--- src/rtl/param_memory_loader_if.sv ---
// rtl/param_memory_loader_if.sv - bus bundle for the parameter memory loader
//
// Groups every non-clock/reset signal of param_memory_loader.
//   master : drives write/stream/clear/read requests, observes status and data
//   slave  : the memory itself
// Signals:
//   data_in, addr, write_enable      random-write path (data_in shared with stream)
//   burst_start, s_valid, s_ready    sequential stream loader handshake
//   clear                            sequential clear request
//   rd_en, rd_addr, data_out, rd_valid  registered read port
//   wr_ptr, load_done, busy, addr_err   status
//   all_data_out                     flat view of every entry, entry j at [j*N +: N]
interface param_memory_loader_if #(
  parameter int M  = 66,
  parameter int N  = 8,
  parameter int AW = $clog2(M)
) ();
  logic [N-1:0]   data_in;
  logic [AW-1:0]  addr;
  logic           write_enable;
  logic           burst_start;
  logic           s_valid;
  logic           s_ready;
  logic           clear;
  logic           rd_en;
  logic [AW-1:0]  rd_addr;
  logic [N-1:0]   data_out;
  logic           rd_valid;
  logic [AW-1:0]  wr_ptr;
  logic           load_done;
  logic           busy;
  logic           addr_err;
  logic [M*N-1:0] all_data_out;

  modport master (
    output data_in, addr, write_enable, burst_start, s_valid, clear, rd_en, rd_addr,
    input  s_ready, data_out, rd_valid, wr_ptr, load_done, busy, addr_err, all_data_out
  );

  modport slave (
    input  data_in, addr, write_enable, burst_start, s_valid, clear, rd_en, rd_addr,
    output s_ready, data_out, rd_valid, wr_ptr, load_done, busy, addr_err, all_data_out
  );
endinterface

--- src/rtl/param_memory_loader.sv ---
// rtl/param_memory_loader.sv - M x N register memory with random, stream and clear write paths
//
// Ports:
//   clk    rising-edge clock
//   reset  asynchronous active-high reset, returns everything to zero / IDLE
//   bus    param_memory_loader_if.slave
//            random writes   : write_enable, addr, data_in
//            stream loader   : burst_start, s_valid, s_ready, data_in, wr_ptr, load_done
//            clear           : clear, busy, wr_ptr
//            read port       : rd_en, rd_addr -> data_out, rd_valid (1-cycle latency)
//            error           : addr_err (sticky until reset or clear)
//            flat view       : all_data_out
module param_memory_loader #(
  parameter int M  = 66,
  parameter int N  = 8,
  parameter int AW = $clog2(M)
) (
  input  logic                 clk,
  input  logic                 reset,
  param_memory_loader_if.slave bus
);

  typedef enum logic [1:0] {
    IDLE  = 2'd0,
    LOAD  = 2'd1,
    FULL  = 2'd2,
    CLEAR = 2'd3
  } state_t;

  // One extra bit so the bound is representable even when M is a power of two.
  localparam logic [AW:0]   DEPTH = (AW+1)'(M);
  localparam logic [AW-1:0] LAST  = AW'(M - 1);

  state_t         state, state_next;
  logic [AW-1:0]  ptr, ptr_next;
  logic           load_done, load_done_next;
  logic           busy, busy_next;
  logic           addr_err, addr_err_next;

  logic           mem_we;
  logic [AW-1:0]  mem_waddr;
  logic [N-1:0]   mem_wdata;

  logic [N-1:0]   mem [M];
  logic [N-1:0]   data_out;
  logic           rd_valid;

  logic           wr_in_range;
  logic           rd_in_range;

  assign wr_in_range = ({1'b0, bus.addr}    < DEPTH);
  assign rd_in_range = ({1'b0, bus.rd_addr} < DEPTH);

  // State and status registers.
  always_ff @(posedge clk or posedge reset) begin
    if (reset) begin
      state     <= IDLE;
      ptr       <= '0;
      load_done <= 1'b0;
      busy      <= 1'b0;
      addr_err  <= 1'b0;
    end else begin
      state     <= state_next;
      ptr       <= ptr_next;
      load_done <= load_done_next;
      busy      <= busy_next;
      addr_err  <= addr_err_next;
    end
  end

  // Next-state and write-port decode. Priority: clear > burst_start > beat > write_enable.
  always_comb begin
    state_next     = state;
    ptr_next       = ptr;
    load_done_next = load_done;
    busy_next      = busy;
    addr_err_next  = addr_err;
    mem_we         = 1'b0;
    mem_waddr      = ptr;
    mem_wdata      = '0;

    if (bus.clear) begin
      // Clear also wins over an out-of-range read in the same cycle: the flag is wiped.
      state_next     = CLEAR;
      ptr_next       = '0;
      busy_next      = 1'b1;
      load_done_next = 1'b0;
      addr_err_next  = 1'b0;
    end else begin
      case (state)
        IDLE, FULL: begin
          if (bus.burst_start) begin
            state_next     = LOAD;
            ptr_next       = '0;
            load_done_next = 1'b0;
          end else if (bus.write_enable) begin
            if (wr_in_range) begin
              mem_we    = 1'b1;
              mem_waddr = bus.addr;
              mem_wdata = bus.data_in;
            end else begin
              addr_err_next = 1'b1;
            end
          end
        end

        LOAD: begin
          if (bus.burst_start) begin
            // Restart: the beat presented this cycle is dropped.
            ptr_next = '0;
          end else if (bus.s_valid) begin
            mem_we    = 1'b1;
            mem_waddr = ptr;
            mem_wdata = bus.data_in;
            if (ptr == LAST) begin
              ptr_next       = '0;
              load_done_next = 1'b1;
              state_next     = FULL;
            end else begin
              ptr_next = ptr + AW'(1);
            end
          end
        end

        CLEAR: begin
          mem_we    = 1'b1;
          mem_waddr = ptr;
          mem_wdata = '0;
          if (ptr == LAST) begin
            ptr_next   = '0;
            busy_next  = 1'b0;
            state_next = IDLE;
          end else begin
            ptr_next = ptr + AW'(1);
          end
        end

        default: state_next = IDLE;
      endcase

      if (bus.rd_en && !rd_in_range) begin
        addr_err_next = 1'b1;
      end
    end
  end

  // Storage array: single write port shared by all three write paths.
  always_ff @(posedge clk or posedge reset) begin
    if (reset) begin
      for (int i = 0; i < M; i++) begin
        mem[i] <= '0;
      end
    end else if (mem_we) begin
      mem[mem_waddr] <= mem_wdata;
    end
  end

  // Registered read; samples the array before this edge's write lands.
  always_ff @(posedge clk or posedge reset) begin
    if (reset) begin
      data_out <= '0;
      rd_valid <= 1'b0;
    end else begin
      rd_valid <= bus.rd_en;
      if (bus.rd_en) begin
        data_out <= rd_in_range ? mem[bus.rd_addr] : '0;
      end
    end
  end

  for (genvar j = 0; j < M; j++) begin : g_flat
    assign bus.all_data_out[j*N +: N] = mem[j];
  end

  assign bus.s_ready   = (state == LOAD);
  assign bus.data_out  = data_out;
  assign bus.rd_valid  = rd_valid;
  assign bus.wr_ptr    = ptr;
  assign bus.load_done = load_done;
  assign bus.busy      = busy;
  assign bus.addr_err  = addr_err;

endmodule

--- src/flat_wrapper.sv ---
// flat-port wrapper written by rule: the top's interface ports become plain ports
module param_memory_loader_flat 
#(
  parameter int M  = 66,
  parameter int N  = 8,
  parameter int AW = $clog2(M)
)
  (clk, reset, bus_data_in, bus_addr, bus_write_enable, bus_burst_start, bus_s_valid, bus_clear, bus_rd_en, bus_rd_addr, bus_s_ready, bus_data_out, bus_rd_valid, bus_wr_ptr, bus_load_done, bus_busy, bus_addr_err, bus_all_data_out);
  param_memory_loader_if #(.M(M), .N(N), .AW(AW)) bus_i ();
  input  logic clk;
  input  logic reset;
  input wire logic [$bits(bus_i.data_in)-1:0] bus_data_in;
  input wire logic [$bits(bus_i.addr)-1:0] bus_addr;
  input wire logic [$bits(bus_i.write_enable)-1:0] bus_write_enable;
  input wire logic [$bits(bus_i.burst_start)-1:0] bus_burst_start;
  input wire logic [$bits(bus_i.s_valid)-1:0] bus_s_valid;
  input wire logic [$bits(bus_i.clear)-1:0] bus_clear;
  input wire logic [$bits(bus_i.rd_en)-1:0] bus_rd_en;
  input wire logic [$bits(bus_i.rd_addr)-1:0] bus_rd_addr;
  output wire logic [$bits(bus_i.s_ready)-1:0] bus_s_ready;
  output wire logic [$bits(bus_i.data_out)-1:0] bus_data_out;
  output wire logic [$bits(bus_i.rd_valid)-1:0] bus_rd_valid;
  output wire logic [$bits(bus_i.wr_ptr)-1:0] bus_wr_ptr;
  output wire logic [$bits(bus_i.load_done)-1:0] bus_load_done;
  output wire logic [$bits(bus_i.busy)-1:0] bus_busy;
  output wire logic [$bits(bus_i.addr_err)-1:0] bus_addr_err;
  output wire logic [$bits(bus_i.all_data_out)-1:0] bus_all_data_out;
  assign bus_i.data_in = bus_data_in;
  assign bus_i.addr = bus_addr;
  assign bus_i.write_enable = bus_write_enable;
  assign bus_i.burst_start = bus_burst_start;
  assign bus_i.s_valid = bus_s_valid;
  assign bus_i.clear = bus_clear;
  assign bus_i.rd_en = bus_rd_en;
  assign bus_i.rd_addr = bus_rd_addr;
  assign bus_s_ready = bus_i.s_ready;
  assign bus_data_out = bus_i.data_out;
  assign bus_rd_valid = bus_i.rd_valid;
  assign bus_wr_ptr = bus_i.wr_ptr;
  assign bus_load_done = bus_i.load_done;
  assign bus_busy = bus_i.busy;
  assign bus_addr_err = bus_i.addr_err;
  assign bus_all_data_out = bus_i.all_data_out;
  param_memory_loader #(.M(M), .N(N), .AW(AW)) u_core (.clk(clk), .reset(reset), .bus(bus_i));
endmodule
--- config.mk ---
export PLATFORM = asap7
export DESIGN_NAME = param_memory_loader_flat
export DESIGN_NICKNAME = d
export VERILOG_FILES = /design/src/rtl/param_memory_loader_if.sv /design/src/rtl/param_memory_loader.sv /design/src/flat_wrapper.sv
export SDC_FILE = /design/constraint.sdc
export NUM_CORES = 1
export LEC_CHECK = 0
export ABC_AREA = 1
export BUFFER_PORTS_ARGS = -buffer_cell BUFx2_ASAP7_75t_R
export CAP_MARGIN = 10
export CORE_MARGIN = 1
export CORE_UTILIZATION = 38
export CORNER = BC
export DETAILED_ROUTE_END_ITERATION = 6
export HOLD_SLACK_MARGIN = 12.0
export PLACE_DENSITY = 0.64
export SYNTH_ARGS = -nofsm -noshare
export SYNTH_HDL_FRONTEND = slang
export SYNTH_SLANG_ARGS = --single-unit
--- constraint.sdc ---
# times in ps, capacitances in fF
create_clock -name clk -period 1880 [get_ports clk]
set_input_delay 376 -clock clk [delete_from_list [all_inputs] [get_ports clk]]
set_output_delay 376 -clock clk [all_outputs]
set_load 2 [all_outputs]
== After elaboration in Yosys (flattened, before gate mapping) ==
Index checks and enable logic that the tools add are counted.
Storage, ports and cells
  register bits: 549
  bits of input ports: 29
  word-level logic and storage cells: 163
Cells by class
  add/sub/neg operators: 1
  $lt $le $gt $ge: 5
  eq/ne operators: 12
  muxes and demuxes: 54
  bitwise gates (word level): 2
  reductions and logical operators: 16
Operator list (number)
  $bwmux 528: 1
  $mux 8: 10
  $mux 7: 9
  $bmux 8 s7: 1
  $demux 8 s7: 1
  $pmux 8 s3: 1
  $pmux 7 s3: 1
  $mux 1: 20
  $ge 8x8->1 const B: 2
  $not 7->8: 2
  $lt 7x7->1 const B: 2
  $pmux 7 s2: 1
  $mux 2: 6
  $ne 3x3->1 const B: 4
  $reduce_and 5->1: 2
  $reduce_bool 3->1: 3
  $lt 8x1->1 const B: 1
  $add 7x1->7 const B: 1
  $eq 7x7->1 const B: 1
  $ne 3x2->1 const B: 2
  $pmux 2 s3: 1
  $eq 2x2->1 const B: 2
  $ne 4x4->1 const B: 1
  $reduce_and 2->1: 2
  other kinds (10): 13

== Depth between registers and ports, before layout ==
Gate-level depths: netlist (run 1).
  word-level depth: 12
  mapped depth: 13

== Worst setup path before layout (run 1) ==
No wires, ideal clock.
  path kind: in2reg
  start point: input bus_addr[4]
  end point: register u_core.mem (netlist bit u_core.bus.all_data_out[22])
  setup time: 15.0 ps
  data arrival time: 575.7 ps
  required time: 1865.0 ps
  setup slack: 1289.3 ps
  cell stages on the path: 12
  path buffers: 2
  cell sequence: INVx1 -> NAND3x2 -> NAND2x2 -> NAND2x2 -> BUFx12f -> NAND2x1 -> OAI21x1 -> NOR2x2 -> NAND2x2 -> BUFx2 -> OAI21x1 -> NAND2x1
Between the ends
  cells in the longest elaborated chain, start to end: 12
  elaborated cells on any way between the ends: 23
Ends and longest elaborated chain
  start: declaration: line flat_wrapper.sv:13  | input wire logic [$bits(bus_i.addr)-1:0] bus_addr;
  $lt 7x7->1: line param_memory_loader.sv:51  | assign wr_in_range = ({1'b0, bus.addr} < DEPTH);
  $mux 7: line param_memory_loader.sv:97  | if (wr_in_range) begin
  $mux 7: line param_memory_loader.sv:96  | end else if (bus.write_enable) begin
  $mux 7: line param_memory_loader.sv:92  | if (bus.burst_start) begin
  $pmux 7 s2: line param_memory_loader.sv:90  | case (state)
  $mux 7: line param_memory_loader.sv:82  | if (bus.clear) begin
  $not 7->8 (not written as such): line param_memory_loader.sv:154  | mem[mem_waddr] <= mem_wdata;
  $ge 8x8->1 (not written as such) / $lt 8x1->1 (equally long branches): line param_memory_loader.sv:154
  $logic_and 1x1->1 (not written as such): line param_memory_loader.sv:154
  $mux 8 (not written as such): line param_memory_loader.sv:154
  $demux 8 s7: line param_memory_loader.sv:154
  $bwmux 528: line param_memory_loader.sv:154
  end signal: indexed assignment: line param_memory_loader.sv:154
  end: declaration: line param_memory_loader.sv:44  | logic [N-1:0] mem [M];
Several ways; a longest one is shown, not always the timed one.
A chain may end at the register's enable or synchronous reset.

== Final worst setup path (run 1) ==
  start point: input bus_clear
  end point: register u_core.mem (netlist bit u_core.bus.all_data_out[22])
Between the ends
  cells in the longest elaborated chain, start to end: 7
  elaborated cells on any way between the ends: 10
Ends and longest elaborated chain
  start: declaration: line flat_wrapper.sv:17  | input wire logic [$bits(bus_i.clear)-1:0] bus_clear;
  $mux 7: line param_memory_loader.sv:82
  $not 7->8 (not written as such): line param_memory_loader.sv:154
  $ge 8x8->1 (not written as such) / $lt 8x1->1 (equally long branches): line param_memory_loader.sv:154
  $logic_and 1x1->1 (not written as such): line param_memory_loader.sv:154
  $mux 8 (not written as such): line param_memory_loader.sv:154
  $demux 8 s7: line param_memory_loader.sv:154
  $bwmux 528: line param_memory_loader.sv:154
Several ways; a longest one is shown, not always the timed one.

==> results.yml, run 1 <==
floorplanning:
  start_util: 0.383
  dieArea_sq_um: 1670
  fp-row-count: 143
  die_h_um: 40.9
  core_region_area_sq_um: 1500
  die_w_um: 40.9
  io_pins: 577
clock_tree:
  cts_root_buffer: "BUFx8"
  cts_tree: "done"
  numCtsBuffers: 34
  clk_pin_slew_ps: 12
  cts_setup_buffers: 0
  clk_path_buf_depth: 3
  ctsResizeCount: 0
  clock_latency_ps: 78
  cts_htree_levels: 2
  cts_hold_buf: 0
  cts.sinks: 549
layout:
  final_cell_mix: "NAND2x1 (686), OAI21x1 (659), BUFx2 (579)"
  nNetsFinal: 5064
  layout-drive-gt1-share: 0.184
  regArea_sq_um: 208
  area_growth_pct: 10.8
  final_common_cell: "NAND2x1"
  diodes: 0
  fill_cells: 7734
  multi_input_area_sq_um: 305
logic_synthesis:
  ys_seq_area_frac: 0.362
  netlist-cell-type-count: 36
  synth_fa_ha_area_frac: 0
  synth_top_area_frac: 0.362
  yosys.area.top_type: "DFFASRHQNx1"
  synth_xor_xnor_area_share: 0
  synth_simple_gate_area_frac: 0.310
  synth_comb_area_leader: "simple AND/OR/NAND/NOR gates"
  syn_area_sq_um: 575
  yosysWarnings: 1
  syn_avg_cell_area_sq_um: 0.137
  synthTopCellsByArea: "DFFASRHQNx1 (36%), NAND3x1 (15%), OAI21x1 (13%)"
  synth_cells: 4197
  ys_seq_elements: 549
  synth_compound_area_frac: 0.217
run:
  cap_viol_max_count: 0
timing:
  fin_skew_ps: 9.22
  fin_crit_ps: 754
  timing.hold.ws_ps: 40.4
  drv_slew: 0
  setup_tns_ps: 0
  period_share: 0.401
  worstMarginPinSlew_ps: 317
  hold_viol: 0
  maxSlewHeadroom: 0.00850
  rsz0062_at_grt: "no"
  final-setup-viol-count: 0
  max_freq_mhz: 1330
worst_setup_path:
  arrival_ps: 819
  cp-end-kind: "flip-flop"
  cp_data_required_time_ps: 1945
  cp_max_fo: 40
  critPathKind: "in2reg"
  start_kind: "primary input"
routing:
  drtIter0Drc: 807
  drt-vias-per-instance: 8.26
  drc_errors: 0
  vias: 44700
  antenna_left: 0
  first_pass_iters: 4
  wl_per_cell_um: 3.82
  wirelength_um: 20700
grt:
  grt_overflow: 0
  grt_max_degree: 113
  grt_pass1_wl_um: 27900
  groute.usage.overall: 0.144
  grt_pass1_vias: 37100
pwr:
  power.share.clock: 0.428
  power_frac_comb: 0.275
  swShare: 0.432
  p_leak_nw: 320
  seqPwrFrac: 0.297
  power_density_nw_per_um2: 1380
  irDropWorstVdd_uv: 822
  internal_power_mw: 0.499
  p_sw_mw: 0.380
min_path:
  holdCritPathClass: "reg2reg"
place:
  place_congestion: 0.621
  dp_hpwl_um: 14500
  portBuffers: 576
status:
  status: "completed"
[kinds of logic after synthesis]
group / Yosys count
AOI/OAI and AO/OA: 1108
buffers and inverters: 972
DFF: 549
other: 1
and+or+nand+nor: 1567
[Yosys cell counts (all sizes together)]
cell	number
AND2	17
AND3	16
AND4	2
AO21	143
AO22	1
AO32	2
AOI21	138
AOI211	24
AOI22	1
BUF	389
DFFASRHQN	549
INV	583
NAND2	707
NAND3	538
NOR2	283
NOR3	1
OA21	136
OA211	2
OAI21	659
OAI22	2
OR4	3
TIEHI	1
[final cells by class]
class | count | area share
Sequential cell | 549 | 0.327
Multi-Input combinational cell | 2675 | 0.478
Clock inverter | 12 | 0.00201
Timing Repair Buffer | 643 | 0.0777
Tie cell | 549 | 0.0377
Clock buffer | 49 | 0.0204
Tap cell | 358 | 0.0164
Inverter | 583 | 0.0407
[per-stage QoR]
| step | power, mW | util | cell area, sq um | instances | worst slack [ps] |
|---|---|---|---|---|---|
| floorplan | 0.474 | - | 599 | 4745 | 446 |
| detailed placement | 0.506 | 0.414 | 621 | 5353 | 1095 |
| global route | 0.897 | 0.425 | 637 | 5418 | 1135 |
| finish | 0.879 | 0.425 | 637 | 5418 | 1126 |
| global placement | 0.505 | 0.414 | 621 | 5353 | 1096 |
| CTS | 0.874 | 0.424 | 636 | 5414 | 1174 |
[sequential cells by signal, summed over array words and instances (netlist names)]
signal	flops
u_core.bus.all_data_out	528
u_core.bus.data_out	8
u_core.bus.wr_ptr	7
u_core.state	2
u_core.bus.addr_err	1
u_core.bus.busy	1
u_core.bus.load_done	1
u_core.bus.rd_valid	1
[layer usage]
layer / wire [um] / up-vias / global-route usage
M4: 2580 / 522 / 0.0444
M7: 0 / - / 0
M2: 6770 / 26100 / 0.316
M3: 10500 / 3623 / 0.309
M6: 0 / 0 / 0
M1: - / 14500 / -
M5: 771 / 0 / 0.0317
[power by group through the flow]
stage / clock (mW) / combinational [mW] / sequential [mW]
finish: 0.376 / 0.242 / 0.261
global route: 0.387 / 0.249 / 0.262
CTS: 0.374 / 0.238 / 0.262
detailed placement: 0 / 0.238 / 0.268
global placement: 0 / 0.238 / 0.268
floorplan: 0 / 0.208 / 0.266
[worst max-delay path: stages]
cell	delay [ps]
BUFx2	16
INVx2	26
AND4x2	41
NAND2x2	22
NAND2x1	17
OAI21x1	26
NAND2x2	29
NOR2x2	43
BUFx3	56
NAND3x1	48
NAND2x1	9
[path summary, 6_finish.rpt]
| path | start | end | slack [ps] | depth (start not counted) |
|---|---|---|---|---|
| max | bus_clear | u_core.bus.all_data_out[22] | 1126 | 11 |
| min | u_core.bus.load_done | u_core.bus.load_done | 40 | 1 |
| max reg2reg | u_core.state[0] | u_core.bus.all_data_out[32] | 1415 | 10 |
| min reg2reg | u_core.bus.load_done | u_core.bus.load_done | 40 | 1 |
| max in group asynchronous | reset | u_core.bus.all_data_out[232] | 1210 | 6 |
| min in group asynchronous | reset | u_core.bus.all_data_out[12] | 313 | 2 |
Note: power is estimated with default switching activity, not from simulation.
==> run 2, diff against run 1 <==
Clock period 1880 ps to 780 ps, I/O delays scaled along.
==> run 2 against run 1 <==
Effect of this change:
- hold slack gained 0.72 ps
- first-iteration DRC count increased by 6.6%
- setup slack worse by 900 ps
- clock power up 140%
- sequential share of layout area fell by 0.20 points
- critical path depth did not move
- power increased by 140%
- non-clock buffer count grew 35
- critical path type unchanged
==> results.yml, run 2 (synthesis results as in run 1) <==
timing:
  max_freq_mhz: 1810
  setup_tns_ps: 0
  worstMarginPinSlew_ps: 292
  period_share: 0.709
  maxSlewHeadroom: 0.0861
  rsz0062_at_grt: "no"
  drv_slew: 0
  final-setup-viol-count: 0
  hold_viol: 0
  fin_skew_ps: 8.89
  fin_crit_ps: 553
  fin_ws_ps: 227
clock_tree:
  cts_setup_buffers: 0
  cts_htree_levels: 2
  cts_root_buffer: "BUFx8"
  clk_path_buf_depth: 3
  clock_latency_ps: 79
  clk_pin_slew_ps: 15
  cts_hold_buf: 0
  cts.sinks: 549
  ctsResizeCount: 0
  cts_tree: "done"
  numCtsBuffers: 34
layout:
  final_common_cell: "NAND2x1"
  layout-drive-gt1-share: 0.190
  final_cell_mix: "NAND2x1 (686), OAI21x1 (659), BUFx2 (578)"
  final_area_sq_um: 641
  stdcell_count: 5453
  largest_reg_flops: 528
  area_growth_pct: 11.5
  diodes: 0
  nNetsFinal: 5099
routing:
  drc_errors: 0
  vias: 44400
  wl_per_cell_um: 3.72
  first_pass_iters: 4
  antenna_left: 0
  drtIter0Drc: 860
  wirelength_um: 20300
  drt-vias-per-instance: 8.14
pwr:
  power_mw: 2.12
  p_leak_nw: 326
  irDropWorstVdd_uv: 2140
  power_density_nw_per_um2: 3300
place:
  dp_hpwl_um: 14300
  portBuffers: 576
  numPlacedInstances: 5391
  place_congestion: 0.579
  post_dp_cell_area_sq_um: 626
  dp_worst_setup_slack_ps: 193
grt:
  grt_pass1_wl_um: 27500
  groute.usage.overall: 0.141
  grt_pass1_vias: 37300
  grt_max_degree: 102
  grt_overflow: 0
worst_setup_path:
  path_buf_inv: 3
  critPathKind: "in2reg"
  r2r_cells: 9
  worstReg2RegStart: "u_core.state[0]"
  start_kind: "primary input"
  reg2reg_slack_ps: 289
  path_cells: "BUFx2, INVx2, AND4x2, NAND2x2, NOR2x1, NOR2x1, NAND2x2, NOR2x2, INVx5, OAI21x1, NAND2x1"
  cpPeakStageDelay_ps: 87
  cp_top_family: "simple AND/OR/NAND/NOR gates"
  cp_max_fo: 72
  cp-end-kind: "flip-flop"
  slowest_stage: "INVx5"
  r2r_end: "u_core.bus.all_data_out[14]"
  arrival_ps: 611
  cp_data_required_time_ps: 838
floorplanning:
  die_w_um: 40.9
  fp-row-count: 143
  start_util: 0.383
  core_region_area_sq_um: 1500
  die_h_um: 40.9
  io_pins: 577
  dieArea_sq_um: 1670
min_path:
  hp-start: "u_core.bus.load_done"
  min_delay_path_depth: 1
  holdPathEnd: "u_core.bus.load_done"
  holdCritPathClass: "reg2reg"
status:
  status: "completed"
run:
  cap_viol_max_count: 0
-- run 2: report_power, final --
part	internal (mW)	switching, mW
Sequential	0.614	0.0148
Clock	0.472	0.428
Combinational	0.120	0.468
Total	1.21	0.910
-- run 2: layout make-up --
type | count | area [sq um]
timing repair buffer | 678 | 53.4
multi-input combinational | 2675 | 305
fill | 7668 | 858
tap | 358 | 10.4
inverter | 583 | 25.9
tie | 549 | 24.0
clock inverter | 12 | 1.21
clock buffer | 49 | 13.0
sequential | 549 | 208
-- run 2: worst max-delay path by stage --
stage               slack [ps]      start  cells past startpoint                            to
floorplan                   97      reset                      1           u_core.bus.addr_err
global placement           196  bus_clear                     11  u_core.bus.all_data_out[393]
detailed placement         193  bus_clear                     11  u_core.bus.all_data_out[394]
CTS                        273  bus_clear                     11  u_core.bus.all_data_out[394]
global route               211  bus_clear                     11  u_core.bus.all_data_out[394]
finish                     227  bus_clear                     11   u_core.bus.all_data_out[14]
-- run 2: metal layers --
| layer | track usage | vias to the layer above | routed length [um] |
|---|---|---|---|
| M6 | 0 | 0 | 0 |
| M1 | - | 14500 | - |
| M5 | 0.0320 | 6 | 772 |
| M7 | 0 | - | 0 |
| M4 | 0.0464 | 518 | 2580 |
| M3 | 0.299 | 3647 | 10200 |
| M2 | 0.311 | 25700 | 6730 |
-- run 2: metrics by stage --
stage / util / hold WS [ps]
5_1_grt: 0.427 / 42.4
6_report: 0.427 / 41.1
3_5_place_dp: 0.418 / 39.8
2_1_floorplan: - / 38.2
3_3_place_gp: 0.418 / 39.9
4_1_cts: 0.427 / 40.8
-- run 2: worst register-to-register path: stages (launching register included) --
cell	delay, ps
DFFASRHQNx1	56
NOR2x1	29
AND2x2	26
AO21x1	20
AO21x1	25
NAND2x2	26
NOR2x2	85
INVx5	97
OAI21x1	97
NAND2x1	14
==> run 3, diff against run 2 <==
Settings changed: ABC_AREA 1 to 0, PLACE_DENSITY 0.64 to 0.67.
Clock period 780 ps to 445 ps, I/O delays scaled along.
==> run 3 against run 2 <==
Effect of this change:
- clock skew up 1.3 ps
- routed wire length is 24% lower
- sequential share of layout area rose by 7.4 points
- clock power increased by 60%
- setup slack got worse by 140 ps
- first-iteration DRC count up 4.5%
- hold slack lost 23 ps
- via count shrank 18%
- critical path type is now reg2reg
- critical endpoint is now u_core.bus.all_data_out[273]
==> results.yml, run 3 <==
grt:
  grt_pass1_wl_um: 21100
  grt_max_degree: 81
  grt_pass1_vias: 29600
  groute.usage.overall: 0.133
  grt_overflow: 0
timing:
  fin_crit_ps: 357
  maxSlewHeadroom: 0.532
  worstMarginPinSlew_ps: 150
  hold_viol: 0
  fin_skew_ps: 10.2
  drv_slew: 0
  max_freq_mhz: 2800
  fin_ws_ps: 88.2
  setup_tns_ps: 0
  rsz0062_at_grt: "no"
  period_share: 0.802
  final-setup-viol-count: 0
worst_setup_path:
  cp_data_required_time_ps: 511
  r2r_end: "u_core.bus.all_data_out[273]"
  cp-end-kind: "flip-flop"
  start_kind: "flip-flop"
  cp_max_fo: 16
  critPathKind: "reg2reg"
  r2r_cells: 7
  crit_start: "u_core.state[0]"
  arrival_ps: 422
  reg2reg_slack_ps: 88
  worstReg2RegStart: "u_core.state[0]"
pwr:
  p_leak_nw: 282
  irDropWorstVdd_uv: 4090
  power_density_nw_per_um2: 9140
floorplanning:
  fp-row-count: 127
  dieArea_sq_um: 1340
  start_util: 0.384
  die_w_um: 36.6
  die_h_um: 36.6
  core_region_area_sq_um: 1180
  io_pins: 577
run:
  cap_viol_max_count: 0
routing:
  vias: 36500
  drtIter0Drc: 899
  m2Wirelength_um: 5590
  first_pass_iters: 5
  route.m3.wl_um: 6960
  wirelength_um: 15400
  drt-vias-per-instance: 7.82
  m4RoutedLength_um: 2410
  wl_per_cell_um: 3.31
  antenna_left: 0
  drc_errors: 0
layout:
  final_common_cell: "NAND2x1"
  layout-drive-gt1-share: 0.337
  area_growth_pct: 15.0
  diodes: 0
  final_cell_mix: "NAND2x1 (660), BUFx2 (580), INVx1 (567)"
  largest_reg_flops: 528
  nNetsFinal: 4354
clock_tree:
  clk_path_buf_depth: 3
  cts_htree_levels: 1
  cts_root_buffer: "BUFx8"
  cts_tree: "done"
  clock_latency_ps: 85
  cts_setup_buffers: 0
  numCtsBuffers: 30
  clk_pin_slew_ps: 15
  cts.sinks: 549
logic_synthesis:
  synth_cells: 3381
  ys_async_sr_fraction: 1.00
  syn_avg_cell_area_sq_um: 0.134
  ys_seq_area_frac: 0.458
  syn_area_sq_um: 454
  ys_seq_elements: 549
  synthTopCellsByArea: "DFFASRHQNx1 (46%), NAND2x1 (13%), OA21x2 (9.3%)"
  synth_common_cells: "NAND2x1 (660), INVx1 (570), DFFASRHQNx1 (549)"
  synth-main-ff-cell: "DFFASRHQNx1"
  yosysWarnings: 1
  synthMostInstantiatedCell: "NAND2x1"
  synth_top_area_frac: 0.458
  netlist-cell-type-count: 38
  yosys.area.top_type: "DFFASRHQNx1"
place:
  dp_worst_setup_slack_ps: 55.7
  portBuffers: 576
  dp_hpwl_um: 11600
  place_congestion: 0.600
status:
  status: "completed"
min_path:
  holdCritPathClass: "in2async"
==> run 3: what timing repair did <==
item	4_1_cts	5_1_grt
resized for setup	0	0
hold buffers	1	0
endpoints found under the hold margin	1	0
==> run 3: cell type report <==
class | instances | area, sq um
Tie cell | 549 | 24.0
Fill cell | 6253 | 661
Clock buffer | 42 | 11.3
Tap cell | 318 | 9.27
Clock inverter | 13 | 1.28
Multi-Input combinational cell | 1969 | 192
Timing Repair Buffer | 655 | 50.6
Inverter | 571 | 25.2
Sequential cell | 549 | 208
==> run 3: layer usage <==
| layer | share of wire | global-route usage | vias to the layer above |
|---|---|---|---|
| M5 | 0.030 | 0.0226 | 0 |
| M1 | - | - | 12100 |
| M2 | 0.36 | 0.328 | 20600 |
| M6 | 0 | 0 | 0 |
| M7 | 0 | 0 | - |
| M3 | 0.45 | 0.249 | 3366 |
| M4 | 0.16 | 0.0543 | 431 |
==> run 3: per-stage QoR <==
stage	instance area (sq um)	instances	hold slack (ps)	power (mW)	utilization
global route	522	4666	12.1	4.89	0.441
finish	522	4666	18.0	4.77	0.441
floorplan	478	3929	36.9	3.01	-
detailed placement	509	4610	38.1	3.36	0.431
global placement	509	4610	37.8	3.35	0.431
CTS	522	4666	13.0	4.77	0.441
==> run 3: logic make-up after synthesis <==
group,Yosys count,share of synthesized area
simple gates,1048,0.208
flops,549,0.458
buf+inv,862,0.118
compound gates,919,0.215
other cells,1,0.0000963
xor+xnor,2,0.000706
==> run 3: how the worst max path moves through the flow <==
stage                                               to  slack (ps)
after floorplan                    u_core.bus.addr_err           8
after global placement    u_core.bus.all_data_out[272]          59
after detailed placement  u_core.bus.all_data_out[274]          56
after CTS                 u_core.bus.all_data_out[396]          97
after global routing      u_core.bus.all_data_out[396]          82
final                     u_core.bus.all_data_out[273]          88
==> run 3: power by group <==
| part | total [mW] | internal, mW | switching (mW) |
|---|---|---|---|
| sequential | 2.00 | 1.80 | 0.199 |
| clock | 1.44 | 0.738 | 0.702 |
| combinational | 1.33 | 0.615 | 0.714 |
==> run 3: worst max-delay path: stages, from the launching register on <==
cell	delay [ps]
DFFASRHQNx1	66
INVx4	15
OR4x2	46
OA33x2	40
AO21x2	47
OR3x1	69
NAND2x1	20
OA21x2	18
